$ cat src/rtl/multi_player_win_screen_pkg.sv
// -----------------------------------------------------------------------------
// multi_player_win_screen_pkg
// Shared types and constants for the end-of-game winner screen.
//   state_t  : sequencer states (IDLE, EVAL, SHOW, DONE)
//   lives_t  : one player's lives counter at the default width
//   DEFAULT_HOLD_FRAMES : frames the result screen stays up (game timing)
// -----------------------------------------------------------------------------
package multi_player_win_screen_pkg;

   // Game-timing constants
   localparam int DEFAULT_LIVES_W     = 4;
   localparam int DEFAULT_HOLD_FRAMES = 180;   // 3 s at 60 Hz

   typedef logic [DEFAULT_LIVES_W-1:0] lives_t;

   typedef enum logic [1:0] {
      IDLE = 2'd0,
      EVAL = 2'd1,
      SHOW = 2'd2,
      DONE = 2'd3
   } state_t;

endpackage

$ cat src/rtl/multi_player_win_screen_max_scan.sv
// -----------------------------------------------------------------------------
// multi_player_win_screen_max_scan
// Sequential argmax over a snapshot of per-player lives, one player per cycle.
// Ports:
//   clk, resetN : clock, asynchronous active-low reset
//   start       : one-cycle pulse; clears the scan, first player is examined
//                 on the following cycle
//   lives       : packed snapshot, player i at [i*LIVES_W +: LIVES_W]
//   mask        : active players (bit i = 1 takes part)
//   done        : one-cycle pulse after the last player has been examined
//   max_idx     : latched winner index (held until the next scan completes)
//   tie         : latched tie flag (held until the next scan completes)
// -----------------------------------------------------------------------------
module multi_player_win_screen_max_scan
#(
   parameter int NUM_PLAYERS = 4,
   parameter int LIVES_W     = 4
) (
   input  logic                             clk,
   input  logic                             resetN,
   input  logic                             start,
   input  logic [NUM_PLAYERS*LIVES_W-1:0]   lives,
   input  logic [NUM_PLAYERS-1:0]           mask,
   output logic                             done,
   output logic [$clog2(NUM_PLAYERS)-1:0]   max_idx,
   output logic                             tie
);

   localparam int IDX_W = $clog2(NUM_PLAYERS);

   logic               running;
   logic [IDX_W-1:0]   idx;
   logic [LIVES_W-1:0] max_val;
   logic [IDX_W-1:0]   cand_idx;
   logic [1:0]         max_cnt;     // holders of max_val, saturating at 2
   logic [IDX_W-1:0]   first_idx;   // first active player seen
   logic [1:0]         act_cnt;     // active players seen, saturating at 2

   logic [LIVES_W-1:0] cur;
   logic               act;
   logic               last;
   logic [LIVES_W-1:0] nxt_max_val;
   logic [IDX_W-1:0]   nxt_cand_idx;
   logic [1:0]         nxt_max_cnt;
   logic [IDX_W-1:0]   nxt_first_idx;
   logic [1:0]         nxt_act_cnt;
   logic [IDX_W-1:0]   res_idx;
   logic               res_tie;

   // One scan step for the current player, plus the result it would give
   // if this is the last player.
   always_comb begin
      // NOTE: every signal gets a default first so no path leaves it
      // unassigned; otherwise synthesis infers a latch.
      cur           = lives[idx*LIVES_W +: LIVES_W];
      act           = mask[idx];
      last          = (idx == IDX_W'(NUM_PLAYERS-1));
      nxt_max_val   = max_val;
      nxt_cand_idx  = cand_idx;
      nxt_max_cnt   = max_cnt;
      nxt_first_idx = first_idx;
      nxt_act_cnt   = act_cnt;

      if (act) begin
         if (act_cnt == 2'd0) nxt_first_idx = idx;
         if (act_cnt != 2'd2) nxt_act_cnt   = act_cnt + 2'd1;

         if (cur > max_val) begin
            nxt_max_val  = cur;
            nxt_cand_idx = idx;
            nxt_max_cnt  = 2'd1;
         end else if (cur == max_val && max_cnt != 2'd0 && max_cnt != 2'd2) begin
            nxt_max_cnt  = max_cnt + 2'd1;
         end
      end

      // max_cnt stays 0 only when no active player has lives above 0: a
      // lone active player still wins, otherwise it is a tie at index 0.
      if (nxt_max_cnt == 2'd0) begin
         res_tie = (nxt_act_cnt != 2'd1);
         res_idx = (nxt_act_cnt == 2'd1) ? nxt_first_idx : '0;
      end else begin
         res_tie = (nxt_max_cnt != 2'd1);
         res_idx = nxt_cand_idx;
      end
   end

   // NOTE: state is updated with non-blocking assignments so every register
   // samples the pre-edge values, independent of block ordering.
   always_ff @(posedge clk or negedge resetN) begin
      if (!resetN) begin
         running   <= 1'b0;
         idx       <= '0;
         max_val   <= '0;
         cand_idx  <= '0;
         max_cnt   <= '0;
         first_idx <= '0;
         act_cnt   <= '0;
         done      <= 1'b0;
         max_idx   <= '0;
         tie       <= 1'b0;
      end else if (start) begin
         running   <= 1'b1;
         idx       <= '0;
         max_val   <= '0;
         cand_idx  <= '0;
         max_cnt   <= '0;
         first_idx <= '0;
         act_cnt   <= '0;
         done      <= 1'b0;
      end else if (running) begin
         max_val   <= nxt_max_val;
         cand_idx  <= nxt_cand_idx;
         max_cnt   <= nxt_max_cnt;
         first_idx <= nxt_first_idx;
         act_cnt   <= nxt_act_cnt;
         if (last) begin
            running <= 1'b0;
            done    <= 1'b1;
            max_idx <= res_idx;
            tie     <= res_tie;
         end else begin
            idx     <= idx + 1'b1;
         end
      end else begin
         done <= 1'b0;
      end
   end

endmodule

$ cat src/rtl/multi_player_win_screen.sv
// -----------------------------------------------------------------------------
// multi_player_win_screen
// End-of-game winner selector and result-screen sequencer for N players.
// A game_over rising edge snapshots lives/active_mask, a sequential scan
// finds the winner (or a tie), the matching screen layer is forwarded to the
// display mux for HOLD_FRAMES frames (or until skip), then return_to_menu
// pulses for one cycle.
// Ports:
//   clk, resetN     : clock, asynchronous active-low reset
//   game_over       : level; rising edge starts the sequence
//   start_of_frame  : one-cycle pulse per video frame
//   skip            : one-cycle key pulse, ends the result screen early
//   active_mask     : bit i = 1 when player i takes part
//   lives           : packed lives, player i at [i*LIVES_W +: LIVES_W]
//   DR_win, RGB_win : per-player winner-screen layers (packed)
//   DR_tie, RGB_tie : tie-screen layer
//   DR_winner, RGB_winner : registered layer to the display mux
//   winner_idx, tie : latched result
//   screen_active   : high while the result screen is shown
//   return_to_menu  : one-cycle pulse when the sequence ends
// -----------------------------------------------------------------------------
module multi_player_win_screen
   import multi_player_win_screen_pkg::*;
#(
   parameter int NUM_PLAYERS = 4,
   parameter int LIVES_W     = DEFAULT_LIVES_W,
   parameter int RGB_W       = 8,
   parameter int HOLD_FRAMES = DEFAULT_HOLD_FRAMES
) (
   input  logic                             clk,
   input  logic                             resetN,
   input  logic                             game_over,
   input  logic                             start_of_frame,
   input  logic                             skip,
   input  logic [NUM_PLAYERS-1:0]           active_mask,
   input  logic [NUM_PLAYERS*LIVES_W-1:0]   lives,
   input  logic [NUM_PLAYERS-1:0]           DR_win,
   input  logic [NUM_PLAYERS*RGB_W-1:0]     RGB_win,
   input  logic                             DR_tie,
   input  logic [RGB_W-1:0]                 RGB_tie,
   output logic                             DR_winner,
   output logic [RGB_W-1:0]                 RGB_winner,
   output logic [$clog2(NUM_PLAYERS)-1:0]   winner_idx,
   output logic                             tie,
   output logic                             screen_active,
   output logic                             return_to_menu
);

   localparam int FRAME_W = (HOLD_FRAMES > 1) ? $clog2(HOLD_FRAMES) : 1;

   state_t                         state;
   state_t                         state_next;
   logic                           game_over_d;
   logic                           go;
   logic                           scan_start;
   logic                           scan_done;
   logic [NUM_PLAYERS*LIVES_W-1:0] lives_snap;
   logic [NUM_PLAYERS-1:0]         mask_snap;
   logic [FRAME_W-1:0]             frame_cnt;
   logic                           last_frame;
   logic                           sel_dr;
   logic [RGB_W-1:0]               sel_rgb;

   // game_over_d resets to 0, so a level held high across reset release
   // still yields exactly one go.
   assign go         = game_over & ~game_over_d;
   assign scan_start = (state == IDLE) && go;
   assign last_frame = start_of_frame && (frame_cnt == FRAME_W'(HOLD_FRAMES-1));

   always_ff @(posedge clk or negedge resetN) begin
      if (!resetN) game_over_d <= 1'b0;
      else         game_over_d <= game_over;
   end

   // Snapshot: later changes on lives/active_mask cannot affect the result.
   always_ff @(posedge clk or negedge resetN) begin
      if (!resetN) begin
         lives_snap <= '0;
         mask_snap  <= '0;
      end else if (scan_start) begin
         lives_snap <= lives;
         mask_snap  <= active_mask;
      end
   end

   multi_player_win_screen_max_scan #(
      .NUM_PLAYERS (NUM_PLAYERS),
      .LIVES_W     (LIVES_W)
   ) u_max_scan (
      .clk     (clk),
      .resetN  (resetN),
      .start   (scan_start),
      .lives   (lives_snap),
      .mask    (mask_snap),
      .done    (scan_done),
      .max_idx (winner_idx),
      .tie     (tie)
   );

   // ---- FSM: state register ----
   always_ff @(posedge clk or negedge resetN) begin
      if (!resetN) state <= IDLE;
      else         state <= state_next;
   end

   // ---- FSM: next state ----
   always_comb begin
      state_next = state;
      case (state)
         IDLE:    if (go)                  state_next = EVAL;
         EVAL:    if (scan_done)           state_next = SHOW;
         SHOW:    if (skip || last_frame)  state_next = DONE;
         DONE:                             state_next = IDLE;
         default:                          state_next = IDLE;
      endcase
   end

   // ---- FSM: outputs ----
   always_comb begin
      screen_active  = (state == SHOW);
      return_to_menu = (state == DONE);
   end

   // Frames shown so far; held at 0 outside SHOW.
   always_ff @(posedge clk or negedge resetN) begin
      if (!resetN)                frame_cnt <= '0;
      else if (state != SHOW)     frame_cnt <= '0;
      else if (start_of_frame)    frame_cnt <= frame_cnt + 1'b1;
   end

   always_comb begin
      sel_dr  = tie ? DR_tie  : DR_win[winner_idx];
      sel_rgb = tie ? RGB_tie : RGB_win[winner_idx*RGB_W +: RGB_W];
   end

   // Gated on state_next so the pixel register is already blank during DONE
   // and starts tracking on the first SHOW cycle.
   always_ff @(posedge clk or negedge resetN) begin
      if (!resetN) begin
         DR_winner  <= 1'b0;
         RGB_winner <= '0;
      end else if (state_next == SHOW) begin
         DR_winner  <= sel_dr;
         RGB_winner <= sel_rgb;
      end else begin
         DR_winner  <= 1'b0;
         RGB_winner <= '0;
      end
   end

endmodule

$ cat config.mk
export PLATFORM = asap7
export DESIGN_NAME = multi_player_win_screen
export DESIGN_NICKNAME = d
export VERILOG_FILES = /design/src/rtl/multi_player_win_screen_pkg.sv /design/src/rtl/multi_player_win_screen_max_scan.sv /design/src/rtl/multi_player_win_screen.sv
export SDC_FILE = /design/constraint.sdc
export NUM_CORES = 1
export LEC_CHECK = 0
export CAP_MARGIN = 40
export CELL_PAD_IN_SITES_DETAIL_PLACEMENT = 1
export CELL_PAD_IN_SITES_GLOBAL_PLACEMENT = 1
export CORE_UTILIZATION = 35
export CORNER = BC
export CTS_CLUSTER_DIAMETER = 30
export DETAILED_ROUTE_END_ITERATION = 6
export DONT_BUFFER_PORTS = 1
export GPL_TIMING_DRIVEN = 0
export PLACE_DENSITY_LB_ADDON = 0.1
export SETUP_SLACK_MARGIN = 2.0
export SLEW_MARGIN = 20
export SYNTH_ARGS = -nofsm -noshare
export SYNTH_HDL_FRONTEND = slang
export SYNTH_SLANG_ARGS = --single-unit
export TNS_END_PERCENT = 50
$ cat constraint.sdc
# times in ps, capacitances in fF
create_clock -name clk -period 250 [get_ports clk]
set_input_delay 37.5 -clock clk [delete_from_list [all_inputs] [get_ports clk]]
set_output_delay 37.5 -clock clk [all_outputs]
set_load 0.5 [all_outputs]
==> impl_results.rst, run 1 <==
.. list-table::
   :header-rows: 1

   * - Metric
     - Value
   * - Status
     - finished with violations
   * - Failing checks
     - negative setup slack
   * - Worst rel slew slack
     - 69.28%
   * - Worst endpoint required time
     - ~280 ps
   * - Sequential cell area in the final layout
     - approximately 22 um^2
   * - Clock tree from TritonCTS
     - done
   * - Max Fanout on Critical Path
     - 6
   * - Actual transition at the worst max-transition pin
     - 98.29 ps
   * - Post-placement cell area
     - 58.51 um^2
   * - RSZ-0062 raised after global routing
     - yes
   * - Die height
     - approximately 14 um
   * - Worst setup slack for register-to-register paths
     - -23 ps
   * - Via density per instance
     - between 6 and 7
   * - Cell area after technology mapping
     - 53.33 um^2
   * - Max Clock Skew
     - about 3.6 ps
   * - Final RePlAce weighted congestion
     - ~0.52
   * - Setup slack of the critical path after layout
     - -23.11 ps
   * - Maximum level of the CTS H-tree
     - 3
   * - Number of placed instances, taps included
     - between 500 and 600
   * - Critical Path End
     - u_max_scan.max_idx[0]
   * - Router iterations before antenna repair
     - 3
   * - Buffer cell driving the clock tree root
     - BUFx4_ASAP7_75t_R
   * - Starting Density
     - 35.65%
   * - Top-level port count
     - 84
   * - Ant. Diodes
     - 0
   * - Remaining routing DRC violations
     - 0
   * - Initial DRC Count
     - 74
   * - Maximum clock frequency
     - 3.662 GHz
   * - CP startpoint
     - u_max_scan.idx[0]
   * - First-pass GRT wire length
     - ~1900 um
   * - Period utilization
     - 109.2%
   * - Number of clock buffers inserted by TritonCTS
     - 9
   * - Setup Slack @ Placement
     - -23.07 ps
   * - Nature of the critical path endpoint
     - register
   * - Type of the tightest min-delay check
     - in -> reg
   * - RR Endpoint
     - u_max_scan.max_idx[0]
   * - Post-Synthesis Cells
     - 391
   * - Mean area per synthesized cell
     - 0.1364 um^2
   * - GRT overflow
     - 0
   * - Count of antenna-violating nets left after detailed routing
     - 0
   * - Setup-violating endpoint count in the final report
     - 11
   * - Multi-input combinational cell area
     - ~28 um^2
   * - Final Routed Wirelength
     - ~1200 um
   * - Number of rows in the core area
     - 45
   * - Part of the Yosys area used for sequential elements
     - 41.94%
   * - Count of cell types in the netlist
     - 32
   * - Final #Nets
     - a little under 600
   * - Peak ir drop on the vdd network
     - roughly 6600 uV
   * - Slew Limit Fails
     - 0
   * - Relative area change from synthesis to final layout
     - 21.98%
   * - Num Clock Sinks
     - 59
   * - Min Clock Period, post-route
     - 273.1 ps
   * - Data arrival time at the worst-slack endpoint
     - 306 ps
   * - Number of max-cap violations
     - 0
   * - Total die area
     - 205.8 um^2
   * - Detailed-placement wirelength estimate
     - 896 um
   * - Core outline area
     - 149.6 um^2
   * - Via count
     - 3,891
   * - Static leakage
     - around 33 nW
   * - Number of buffer cells added on primary ports
     - 0
   * - Setup Crit Path Kind
     - reg -> reg
   * - FILL cells
     - 969
   * - Pin count of the biggest net entering global routing
     - 60
   * - Yosys synthesis warning count
     - 1
   * - Path depth of the worst reg2reg path
     - 11
   * - Total track usage
     - 7.385%
   * - Layout Cell Area excl Fill
     - 65.06 um^2
   * - Post-synthesis sequential element count
     - 59
   * - Routed WL per cell
     - 2.043 um
   * - Pwr Total
     - ~2.4 mW
   * - Reg-to-reg startpoint
     - u_max_scan.idx[0]
   * - Clock-pin slew reported for the worst setup and hold paths after clock tree synthesis
     - 17 ps
   * - Launching element type of the critical path
     - register
   * - Clock tree buffer depth
     - 2
   * - Worst skew pair latency
     - 46 ps
   * - Layout Cells excl Fill
     - 606
   * - Vias in the first global route
     - ~3.8k
   * - Layout cell share with drive strength beyond 1
     - 41.47%
   * - End-of-flow core utilization
     - around 43%
   * - Die X-Extent
     - 14.34 um
   * - Number of hold violations in the final report
     - 0
   * - Power density relative to cell area
     - about 38,000 nW/um^2
-- worst max-delay path, cell delays in order (launching register included) --
cell	delay, ps
DFFASRHQNx1_ASAP7_75t_R	50
BUFx6f_ASAP7_75t_R	19
BUFx12f_ASAP7_75t_R	15
NAND2x2_ASAP7_75t_R	6
OA211x2_ASAP7_75t_R	28
AOI21x1_ASAP7_75t_R	13
AND5x2_ASAP7_75t_R	25
AO32x1_ASAP7_75t_R	21
BUFx6f_ASAP7_75t_R	16
AO21x1_ASAP7_75t_R	17
AND4x1_ASAP7_75t_R	24
OA31x2_ASAP7_75t_R	21
-- layout make-up --
type / count / share of cell area [%]
Multi-Input combinational cell: 273 / 42.99
Sequential cell: 59 / 34.38
Timing Repair Buffer: 51 / 6.432
Tap cell: 90 / 4.034
Tie cell: 59 / 3.967
Buffer: 22 / 3.339
Inverter: 36 / 2.488
Clock buffer: 12 / 1.905
Clock inverter: 4 / 0.4706
-- power by group --
part,internal (mW),switching [mW]
Combinational,0.816,0.771
Clock,0.122,0.139
Sequential,0.498,0.102
Total,1.44,1.01
-- how the worst min path moves through the flow --
stage                         startpoint             to  depth (start not counted)
after floorplan                   resetN      DR_winner                          0
after global placement            resetN   frame_cnt[4]                          0
after detailed placement          resetN   frame_cnt[3]                          0
after CTS                       lives[9]  lives_snap[9]                          2
after global routing      active_mask[0]   mask_snap[0]                          2
final                     start_of_frame   frame_cnt[0]                          3
-- synthesized netlist by cell type, drive strengths merged --
library cell / number / area, um^2
DFFASRHQN: 59 / 22.37
AO21: 47 / 4.112
AND2: 44 / 3.849
INV: 36 / 1.589
OA211: 28 / 3.266
NAND2: 27 / 2.479
NOR2: 26 / 2.274
BUF: 22 / 1.968
OR2: 18 / 1.575
OA21: 16 / 1.633
AOI21: 14 / 1.633
OR3: 14 / 1.225
AND3: 10 / 0.8748
OAI21: 5 / 0.5832
NAND3: 4 / 0.6415
AOI22: 3 / 0.4374
OA31: 3 / 0.6561
XOR2: 3 / 0.4811
AND4: 2 / 0.2041
AND5: 2 / 0.4082
NOR3: 2 / 0.3208
XNOR2: 2 / 0.3208
AO22: 1 / 0.1312
AO32: 1 / 0.1166
OA22: 1 / 0.1458
TIEHI: 1 / 0.04374
-- placed cells by master, fill, tap and decap left out, types with 18 or more instances in the layout --
cell type	n
NAND2x1_ASAP7_75t_R	24
AO21x1_ASAP7_75t_R	46
BUFx2_ASAP7_75t_R	58
NOR2x1_ASAP7_75t_R	26
INVx1_ASAP7_75t_R	35
DFFASRHQNx1_ASAP7_75t_R	59
OR2x2_ASAP7_75t_R	18
AND2x2_ASAP7_75t_R	42
OA211x2_ASAP7_75t_R	28
TIEHIx1_ASAP7_75t_R	59
-- timing repair --
item                                    in CTS  in global routing
setup buffers                                6                  1
cloned                                       2                  0
endpoints found under the setup margin      13                 14
pin swaps                                   12                  7
resized for setup                           15                  3
hold endpoints to repair                    82                 16
hold buffers                                25                 16
-- through the flow --
stage	TNS (ps)	hold WS, ps
2_1_floorplan	-17.37	20.60
3_3_place_gp	-96.23	21.92
3_5_place_dp	-94.02	21.68
4_1_cts	-167.1	0.2113
5_1_grt	-283.4	0.1888
6_report	-186.7	2.299
-- per-layer routing --
layer | wire [um] | vias to the layer above | global-route usage [%]
M3 | 597 | 156 | 14.58
M5 | 46 | 0 | 2.896
M7 | 0 | - | 0
M1 | - | 1492 | -
M6 | 0 | 0 | 0
M4 | 72 | 47 | 2.284
M2 | 523 | 2196 | 16.39
-- cells by family after synthesis --
kind of cell           count (synthesis)  share of synthesized area [%]
AO/OA/AOI/OAI                        119                          23.84
XOR/XNOR                               5                          1.504
buffers and inverters                 58                          6.670
flip-flops                            59                          41.94
other                                  1                        0.08201
AND/OR/NAND/NOR                      149                          25.97
-- flip-flops by register name (all words and copies together) (netlist names) --
register / cells
DR_winner: 1
u_max_scan.first_idx: 2
lives_snap: 16
u_max_scan.tie: 1
frame_cnt: 8
u_max_scan.max_val: 4
state: 2
mask_snap: 4
u_max_scan.max_idx: 2
u_max_scan.done: 1
u_max_scan.max_cnt: 2
RGB_winner: 8
u_max_scan.act_cnt: 2
game_over_d: 1
u_max_scan.running: 1
u_max_scan.cand_idx: 2
u_max_scan.idx: 2
Power figures use the tool's default switching activity.
==> run 2: changes to the inputs <==
CTS_BUF_LIST = BUFx2_ASAP7_75t_R   (was not set)
==> run 2 against run 1 <==
  * The flow still finishes with violations (negative setup slack)
  * First-iteration DRC count grew 11%
  * Maximum frequency down 1.1%
  * Count of clock-buffer cells in the layout fell by 1
  * Final cell count is 2.8% higher
  * Via count grew 3.3%
  * Total power is 1.0% higher
  * Sequential power barely moved
  * Routed wire length rose by 2.1%
  * Flip-flop and latch count unchanged
  * Register-to-register slack lost 3 ps
  * Die area is the same
  * Utilization up 0.67 points
  * Largest power group unchanged
==> impl_results.rst, run 2 (synthesis results as in run 1) <==
.. list-table::
   :header-rows: 1

   * - Metric
     - Value
   * - Nature of the critical path endpoint
     - register (unchanged)
   * - Peak ir drop on the vdd network
     - 6227 uV (was 6561 uV)
   * - Routed WL per cell
     - 2.029 um (was 2.043 um)
   * - Detailed-placement wirelength estimate
     - 896 um (unchanged)
   * - Static leakage
     - 33.41 nW (was 32.89 nW)
   * - Worst endpoint required time
     - 291 ps (was 283 ps)
   * - Number of clock buffers inserted by TritonCTS
     - 9 (unchanged)
   * - Number of buffer cells added on primary ports
     - 0 (unchanged)
   * - Remaining routing DRC violations
     - 0 (unchanged)
   * - Max Fanout on Critical Path
     - 8 (was 6)
   * - Number of cells traversed by the worst hold path
     - 3 (unchanged)
   * - Layout cell share with drive strength beyond 1
     - 43.34% (was 41.47%)
   * - Worst skew pair latency
     - 46 ps (about the same)
   * - Via density per instance
     - 6.453 (was 6.421)
   * - Registers with the most flip-flops
     - lives_snap (16), RGB_winner (8), frame_cnt (8) (unchanged)
   * - Clock tree buffer depth
     - 2 (unchanged)
   * - Total die area
     - 205.8 um^2 (unchanged)
   * - Buffer cell driving the clock tree root
     - BUFx2_ASAP7_75t_R (was BUFx4_ASAP7_75t_R)
   * - Total length of routed M4 wires
     - 73 um (was 72 um)
   * - Number of hold violations in the final report
     - 0 (unchanged)
   * - Slew Limit Fails
     - 0 (unchanged)
   * - Setup Slack @ Placement
     - -23.07 ps (unchanged)
   * - Top-level port count
     - 84 (unchanged)
   * - Worst rel slew slack
     - 68.57% (was 69.28%)
   * - Launching element type of the critical path
     - register (unchanged)
   * - Most common library cell in the layout ignoring fill and taps
     - BUFx2_ASAP7_75t_R
   * - Register ranked first by flip-flop count
     - lives_snap (unchanged)
   * - GRT overflow
     - 0 (unchanged)
   * - Maximum level of the CTS H-tree
     - 3 (unchanged)
   * - Count of antenna-violating nets left after detailed routing
     - 0 (unchanged)
   * - Number of rows in the core area
     - 45 (unchanged)
   * - Setup slack of the critical path after layout
     - -26.19 ps (was -23.11 ps)
   * - Path depth of the worst reg2reg path
     - 12 (was 11)
   * - Final RePlAce weighted congestion
     - 0.5203 (unchanged)
   * - Failing checks
     - negative setup slack (unchanged)
   * - Relative area change from synthesis to final layout
     - 23.86% (was 21.98%)
   * - Type of the tightest min-delay check
     - in -> reg (unchanged)
   * - Initial DRC Count
     - 82 (was 74)
   * - Setup Crit Path Kind
     - reg -> reg (unchanged)
   * - Number of flip-flops under the largest register name
     - 16 (unchanged)
   * - Max Clock Skew
     - 4.644 ps (was 3.563 ps)
   * - Core outline area
     - 149.6 um^2 (unchanged)
   * - Status
     - finished with violations (unchanged)
   * - Die height
     - 14.34 um (unchanged)
   * - Die X-Extent
     - 14.34 um (unchanged)
   * - Pin count of the biggest net entering global routing
     - 60 (unchanged)
   * - Ant. Diodes
     - 0 (unchanged)
   * - Min Clock Period, post-route
     - 276.2 ps (was 273.1 ps)
   * - First-pass GRT wire length
     - 1992 um (was 1932 um)
   * - Pwr Total
     - 2.474 mW (was 2.450 mW)
   * - Vias in the first global route
     - 3,903 (was 3,759)
   * - Final Routed Wirelength
     - 1264 um (was 1238 um)
   * - RSZ-0062 raised after global routing
     - yes (unchanged)
   * - Setup-violating endpoint count in the final report
     - 11 (unchanged)
   * - Actual transition at the worst max-transition pin
     - 100.6 ps (was 98.29 ps)
   * - Power density relative to cell area
     - 37,460 nW/um^2 (was 37,660 nW/um^2)
   * - Starting Density
     - 35.65% (unchanged)
   * - Total track usage
     - 7.594% (was 7.385%)
   * - Num Clock Sinks
     - 59 (unchanged)
   * - Layout Cells excl Fill
     - 623 (was 606)
   * - Most used cells in the layout excluding fill and tap cells
     - BUFx2_ASAP7_75t_R, DFFASRHQNx1_ASAP7_75t_R, TIEHIx1_ASAP7_75t_R, AO21x1_ASAP7_75t_R, AND2x2_ASAP7_75t_R (was DFFASRHQNx1_ASAP7_75t_R, TIEHIx1_ASAP7_75t_R, BUFx2_ASAP7_75t_R, AO21x1_ASAP7_75t_R, AND2x2_ASAP7_75t_R)
   * - Final #Nets
     - 598 (was 581)
   * - Data arrival time at the worst-slack endpoint
     - 317 ps (was 306 ps)
   * - Period utilization
     - 110.5% (was 109.2%)
   * - Number of max-cap violations
     - 0 (unchanged)
   * - Clock tree from TritonCTS
     - done (unchanged)
   * - Via count
     - 4,020 (was 3,891)
   * - Maximum clock frequency
     - 3.621 GHz (was 3.662 GHz)
   * - Number of placed instances, taps included
     - 539 (unchanged)
   * - Clock-pin slew reported for the worst setup and hold paths after clock tree synthesis
     - 26 ps (was 17 ps)
   * - Routed wl M3
     - 612 um (was 597 um)
   * - Wl on M2
     - 531 um (was 523 um)
   * - Router iterations before antenna repair
     - 3 (unchanged)
run 2: final cells by class:
cell class                 instances  area, um^2
clock inverter                     5      0.3645
buffer                            22       2.143
clock buffer                      11      0.8019
timing repair buffer              68       5.540
fill                             993       83.53
tie                               59       2.581
sequential                        59       22.37
inverter                          36       1.618
tap                               90       2.624
multi-input combinational        273       28.02
run 2: what timing repair did:
action	CTS	global route
hold buffers	47	9
setup buffers	7	2
setup endpoints to repair	13	14
gates cloned	2	0
pin swaps	14	7
endpoints found under the hold margin	89	10
resized for setup	14	5
run 2: final timing paths:
path                                   start                    end  slack, ps
max                        u_max_scan.idx[0]  u_max_scan.max_val[2]        -26
max reg2reg                u_max_scan.idx[0]  u_max_scan.max_val[2]        -26
max in group asynchronous             resetN  u_max_scan.max_cnt[1]        172
min in group asynchronous             resetN           frame_cnt[3]         11
min                               RGB_tie[6]          RGB_winner[6]          4
min reg2reg                     mask_snap[1]           mask_snap[1]         48
run 2: layer usage:
layer	global-route usage, %	share of wire, %	vias to the layer above
M7	0	0	-
M1	-	-	1526
M3	14.99	48	160
M6	0	0	0
M5	3.015	3.7	0
M2	17.07	42	2288
M4	2.075	5.8	46
run 2: metrics by stage:
| stage | TNS [ps] | cell area (um^2) | hold slack [ps] | utilization (%) |
|---|---|---|---|---|
| after CTS | -193.6 | 64.66 | 0.06680 | 43.23 |
| after detailed placement | -94.02 | 58.51 | 21.68 | 39.11 |
| after global routing | -294.9 | 66.06 | 0.8336 | 44.16 |
| final | -216.6 | 66.06 | 4.216 | 44.16 |
| after floorplan | -17.37 | 55.89 | 20.60 | - |
| after global placement | -96.23 | 58.51 | 21.92 | 39.11 |
run 2: where the power goes:
part | total (mW) | switching (mW) | internal (mW)
Sequential | 0.599 | 0.102 | 0.496
Combinational | 1.67 | 0.795 | 0.872
Clock | 0.208 | 0.141 | 0.0679
run 2: critical path, cell delays in order, from the launching register on:
cell	delay, ps
DFFASRHQNx1_ASAP7_75t_R	52
BUFx6f_ASAP7_75t_R	19
BUFx12f_ASAP7_75t_R	16
NAND2x1_ASAP7_75t_R	6
OA211x2_ASAP7_75t_R	25
AO21x2_ASAP7_75t_R	22
OA22x2_ASAP7_75t_R	21
AO32x1_ASAP7_75t_R	23
BUFx6f_ASAP7_75t_R	17
BUFx4f_ASAP7_75t_R	14
NAND2x2_ASAP7_75t_R	17
NAND2x1_ASAP7_75t_R	7
OA211x2_ASAP7_75t_R	26
==> run 3: changes to the inputs <==
CORE_MARGIN = 1.5   (was not set)
RECOVER_POWER = 100   (was not set)
==> run 3 against run 2 <==
  * The run still ends with negative setup slack unresolved
  * Via count is 1.2% lower
  * Combinational power shrank 4%
  * Die area increased by 14%
  * Setup slack better by 2.6 ps
  * Clock power about the same
  * Final cell count decreased by 0.32%
  * Count of clock-buffer cells in the layout is 1 lower
  * Worst hold slack worse by 2.6 ps
  * First-iteration DRC count grew 9.8%
  * Sequential share of layout area rose by 0.42 points
  * Flip-flop and latch count is the same
  * Highest routed layer unchanged
==> impl_results.rst, run 3 (synthesis results as in run 1) <==
.. list-table::
   :header-rows: 1

   * - Metric
     - Value
   * - Status
     - finished with violations (unchanged)
   * - Internal power
     - 1.399 mW (was 1.437 mW)
   * - Failing checks
     - negative setup slack (unchanged)
   * - Layout cell share with drive strength beyond 1
     - 42.75% (was 43.34%)
   * - Routed WL per cell
     - 2.087 um (was 2.029 um)
   * - Final RePlAce weighted congestion
     - 0.5441 (was 0.5203)
   * - Setup slack of the critical path after layout
     - -23.62 ps (was -26.19 ps)
   * - Number of placed instances, taps included
     - 539 (unchanged)
   * - Core outline area
     - 149.6 um^2 (unchanged)
   * - Router iterations before antenna repair
     - 4 (was 3)
   * - Setup-violating endpoint count in the final report
     - 11 (unchanged)
   * - Max Fanout on Critical Path
     - 5 (was 8)
   * - Worst endpoint required time
     - 283 ps (was 291 ps)
   * - Clock-pin slew reported for the worst setup and hold paths after clock tree synthesis
     - 24 ps (was 26 ps)
   * - Die height
     - 15.34 um (was 14.34 um)
   * - Number of hold violations in the final report
     - 0 (unchanged)
   * - Wl on M2
     - 531 um (unchanged)
   * - Actual transition at the worst max-transition pin
     - 107.9 ps (was 100.6 ps)
   * - Min Clock Period, post-route
     - 273.6 ps (was 276.2 ps)
   * - Initial DRC Count
     - 90 (was 82)
   * - Register ranked first by flip-flop count
     - lives_snap (unchanged)
   * - Count of antenna-violating nets left after detailed routing
     - 0 (unchanged)
   * - Detailed-placement wirelength estimate
     - 939 um (was 896 um)
   * - Setup Crit Path Kind
     - reg -> reg (unchanged)
   * - Number of max-cap violations
     - 0 (unchanged)
   * - Peak ir drop on the vdd network
     - 6775 uV (was 6227 uV)
   * - First-pass GRT wire length
     - 2016 um (was 1992 um)
   * - Total track usage
     - 6.888% (was 7.594%)
   * - Dominant cell type by count on the critical path
     - BUFx6f_ASAP7_75t_R
   * - Cell type of the slowest stage on the worst timing path
     - DFFASRHQNx1_ASAP7_75t_R (unchanged)
   * - Period utilization
     - 109.4% (was 110.5%)
   * - Routed wl M3
     - 596 um (was 612 um)
   * - Reported net switching power
     - 1.012 mW (was 1.038 mW)
   * - Clock tree from TritonCTS
     - done (unchanged)
   * - Data arrival time at the worst-slack endpoint
     - 306 ps (was 317 ps)
   * - Type of the tightest min-delay check
     - in -> async (was in -> reg)
   * - Portion of total power attributed to sequential cells
     - 24.8% (was 24.2%)
   * - Worst skew pair latency
     - 47 ps (was 46 ps)
   * - GRT overflow
     - 0 (unchanged)
   * - Number of buffer cells added on primary ports
     - 0 (unchanged)
   * - Layout Cells excl Fill
     - 621 (was 623)
   * - Num Clock Sinks
     - 59 (unchanged)
   * - Number of flip-flops under the largest register name
     - 16 (unchanged)
   * - Number of rows in the core area
     - 45 (unchanged)
   * - Starting Density
     - 35.65% (unchanged)
   * - Nature of the critical path endpoint
     - register (unchanged)
   * - Final #Nets
     - 596 (was 598)
   * - Ant. Diodes
     - 0 (unchanged)
   * - Via count
     - 3,973 (was 4,020)
   * - Static leakage
     - 32.47 nW (was 33.41 nW)
   * - Maximum clock frequency
     - 3.655 GHz (was 3.621 GHz)
   * - Top-level port count
     - 84 (unchanged)
   * - Pin count of the biggest net entering global routing
     - 60 (unchanged)
   * - Launching element type of the critical path
     - register (unchanged)
   * - Most common library cell in the layout ignoring fill and taps
     - BUFx2_ASAP7_75t_R (unchanged)
   * - Clock tree buffer depth
     - 2 (unchanged)
   * - Crit path cell chain
     - BUFx6f -> BUFx4 -> OR2x2 -> OAI21x1 -> AO21x2 -> OA22x2 -> AO32x1 -> BUFx6f -> AO21x1 -> AND4x1 -> OA31x2 (was BUFx6f -> BUFx12f -> NAND2x1 -> OA211x2 -> AO21x2 -> OA22x2 -> AO32x1 -> BUFx6f -> BUFx4f -> NAND2x2 -> NAND2x1 -> OA211x2)
   * - Final Routed Wirelength
     - 1296 um (was 1264 um)
   * - Registers with the most flip-flops
     - lives_snap (16), RGB_winner (8), frame_cnt (8) (unchanged)
   * - Power share of the combinational group
     - 66.7% (was 67.4%)
   * - Most used cells in the layout excluding fill and tap cells
     - BUFx2_ASAP7_75t_R, DFFASRHQNx1_ASAP7_75t_R, TIEHIx1_ASAP7_75t_R, AO21x1_ASAP7_75t_R, AND2x2_ASAP7_75t_R (unchanged)
   * - Share of power burned in the clock network
     - 8.5% (was 8.4%)
   * - Buffer cell driving the clock tree root
     - BUFx2_ASAP7_75t_R (unchanged)
   * - Total die area
     - 235.4 um^2 (was 205.8 um^2)
   * - Vias in the first global route
     - 3,875 (was 3,903)
   * - Via density per instance
     - 6.398 (was 6.453)
   * - Die X-Extent
     - 15.34 um (was 14.34 um)
   * - Total length of routed M4 wires
     - 100 um (was 73 um)
   * - Remaining routing DRC violations
     - 0 (unchanged)
   * - TNS Setup
     - -175.6 ps (was -216.6 ps)
   * - Switching fraction of total power
     - 41.97% (was 41.94%)
   * - Power density relative to cell area
     - 36,950 nW/um^2 (was 37,460 nW/um^2)
   * - Relative area change from synthesis to final layout
     - 22.33% (was 23.86%)
   * - Maximum level of the CTS H-tree
     - 3 (unchanged)
   * - Worst hold slack
     - 1.642 ps (was 4.216 ps)
   * - Max Clock Skew
     - 4.151 ps (was 4.644 ps)
   * - Number of clock buffers inserted by TritonCTS
     - 9 (unchanged)
   * - Slew Limit Fails
     - 0 (unchanged)
   * - Worst rel slew slack
     - 66.28% (was 68.57%)
   * - Slowest stage delay, CP
     - 50 ps (was 52 ps)
   * - RSZ-0062 raised after global routing
     - yes (unchanged)
## run 3: changes by cell type in the layout (fill, tap and decap cells not counted), sizes merged
| cell | change |
|---|---|
| BUF | -3 |
| INV | +1 |
## run 3: path summary, 6_finish.rpt
kind	cells after the start	from	endpoint	slack (ps)
min in group clk	4	start_of_frame	frame_cnt[0]	12
worst max register to register	11	u_max_scan.idx[0]	u_max_scan.max_idx[0]	-24
worst min-delay path	1	resetN	frame_cnt[4]	2
worst max-delay path	11	u_max_scan.idx[0]	u_max_scan.max_idx[0]	-24
max in group asynchronous	2	resetN	u_max_scan.act_cnt[1]	157
worst min register to register	2	mask_snap[1]	mask_snap[1]	48
## run 3: layout make-up
class	count	area, um^2
fillers	1001	84.35
multi-input cells	273	27.77
flip-flops and latches	59	22.37
repair buffers	66	5.016
well taps	90	2.624
tie cells	59	2.581
plain buffers	22	2.143
inverters	36	1.604
clock buffers	10	0.7290
clock inverters	6	0.4082
## run 3: per-stage QoR
| stage | setup slack, ps | total power, mW | util, % | instance area [um^2] |
|---|---|---|---|---|
| after floorplan | -9.078 | 1.880 | - | 55.89 |
| after global placement | -22.96 | 2.012 | 39.11 | 58.51 |
| after detailed placement | -22.04 | 2.020 | 39.11 | 58.51 |
| after CTS | -22.57 | 2.397 | 43.00 | 64.33 |
| after global routing | -31.19 | 2.520 | 43.62 | 65.25 |
| final | -23.62 | 2.411 | 43.62 | 65.25 |
## run 3: timing repair
item	in CTS	in global routing
hold buffers	49	7
endpoints found under the setup margin	11	14
cloned	1	1
setup buffers	6	1
pin swaps	11	1
resized for setup	10	3
hold endpoints to repair	89	7
## run 3: layer usage
metal  vias to the layer above  share of wire (%)  global-route usage [%]
M7                           -                  0                       0
M6                           0                  0                       0
M5                           0                5.2                   3.343
M4                          46                7.7                   2.545
M3                         155                 46                   12.96
M2                        2248                 41                   15.01
M1                        1524                  -                       -
## run 3: power groups by stage
| stage | Combinational (mW) | Sequential [mW] | Clock [mW] |
|---|---|---|---|
| after floorplan | 1.29 | 0.592 | 0 |
| after global placement | 1.41 | 0.605 | 0 |
| after detailed placement | 1.41 | 0.606 | 0 |
| after CTS | 1.59 | 0.599 | 0.210 |
| after global routing | 1.69 | 0.608 | 0.222 |
| final | 1.61 | 0.598 | 0.206 |
## run 3: critical path, delay by kind of cell, from the launching register on
family	cells	cell delay [ps]
buf+inv	3	57
flops	1	50
simple gates	2	42
compound gates	6	108
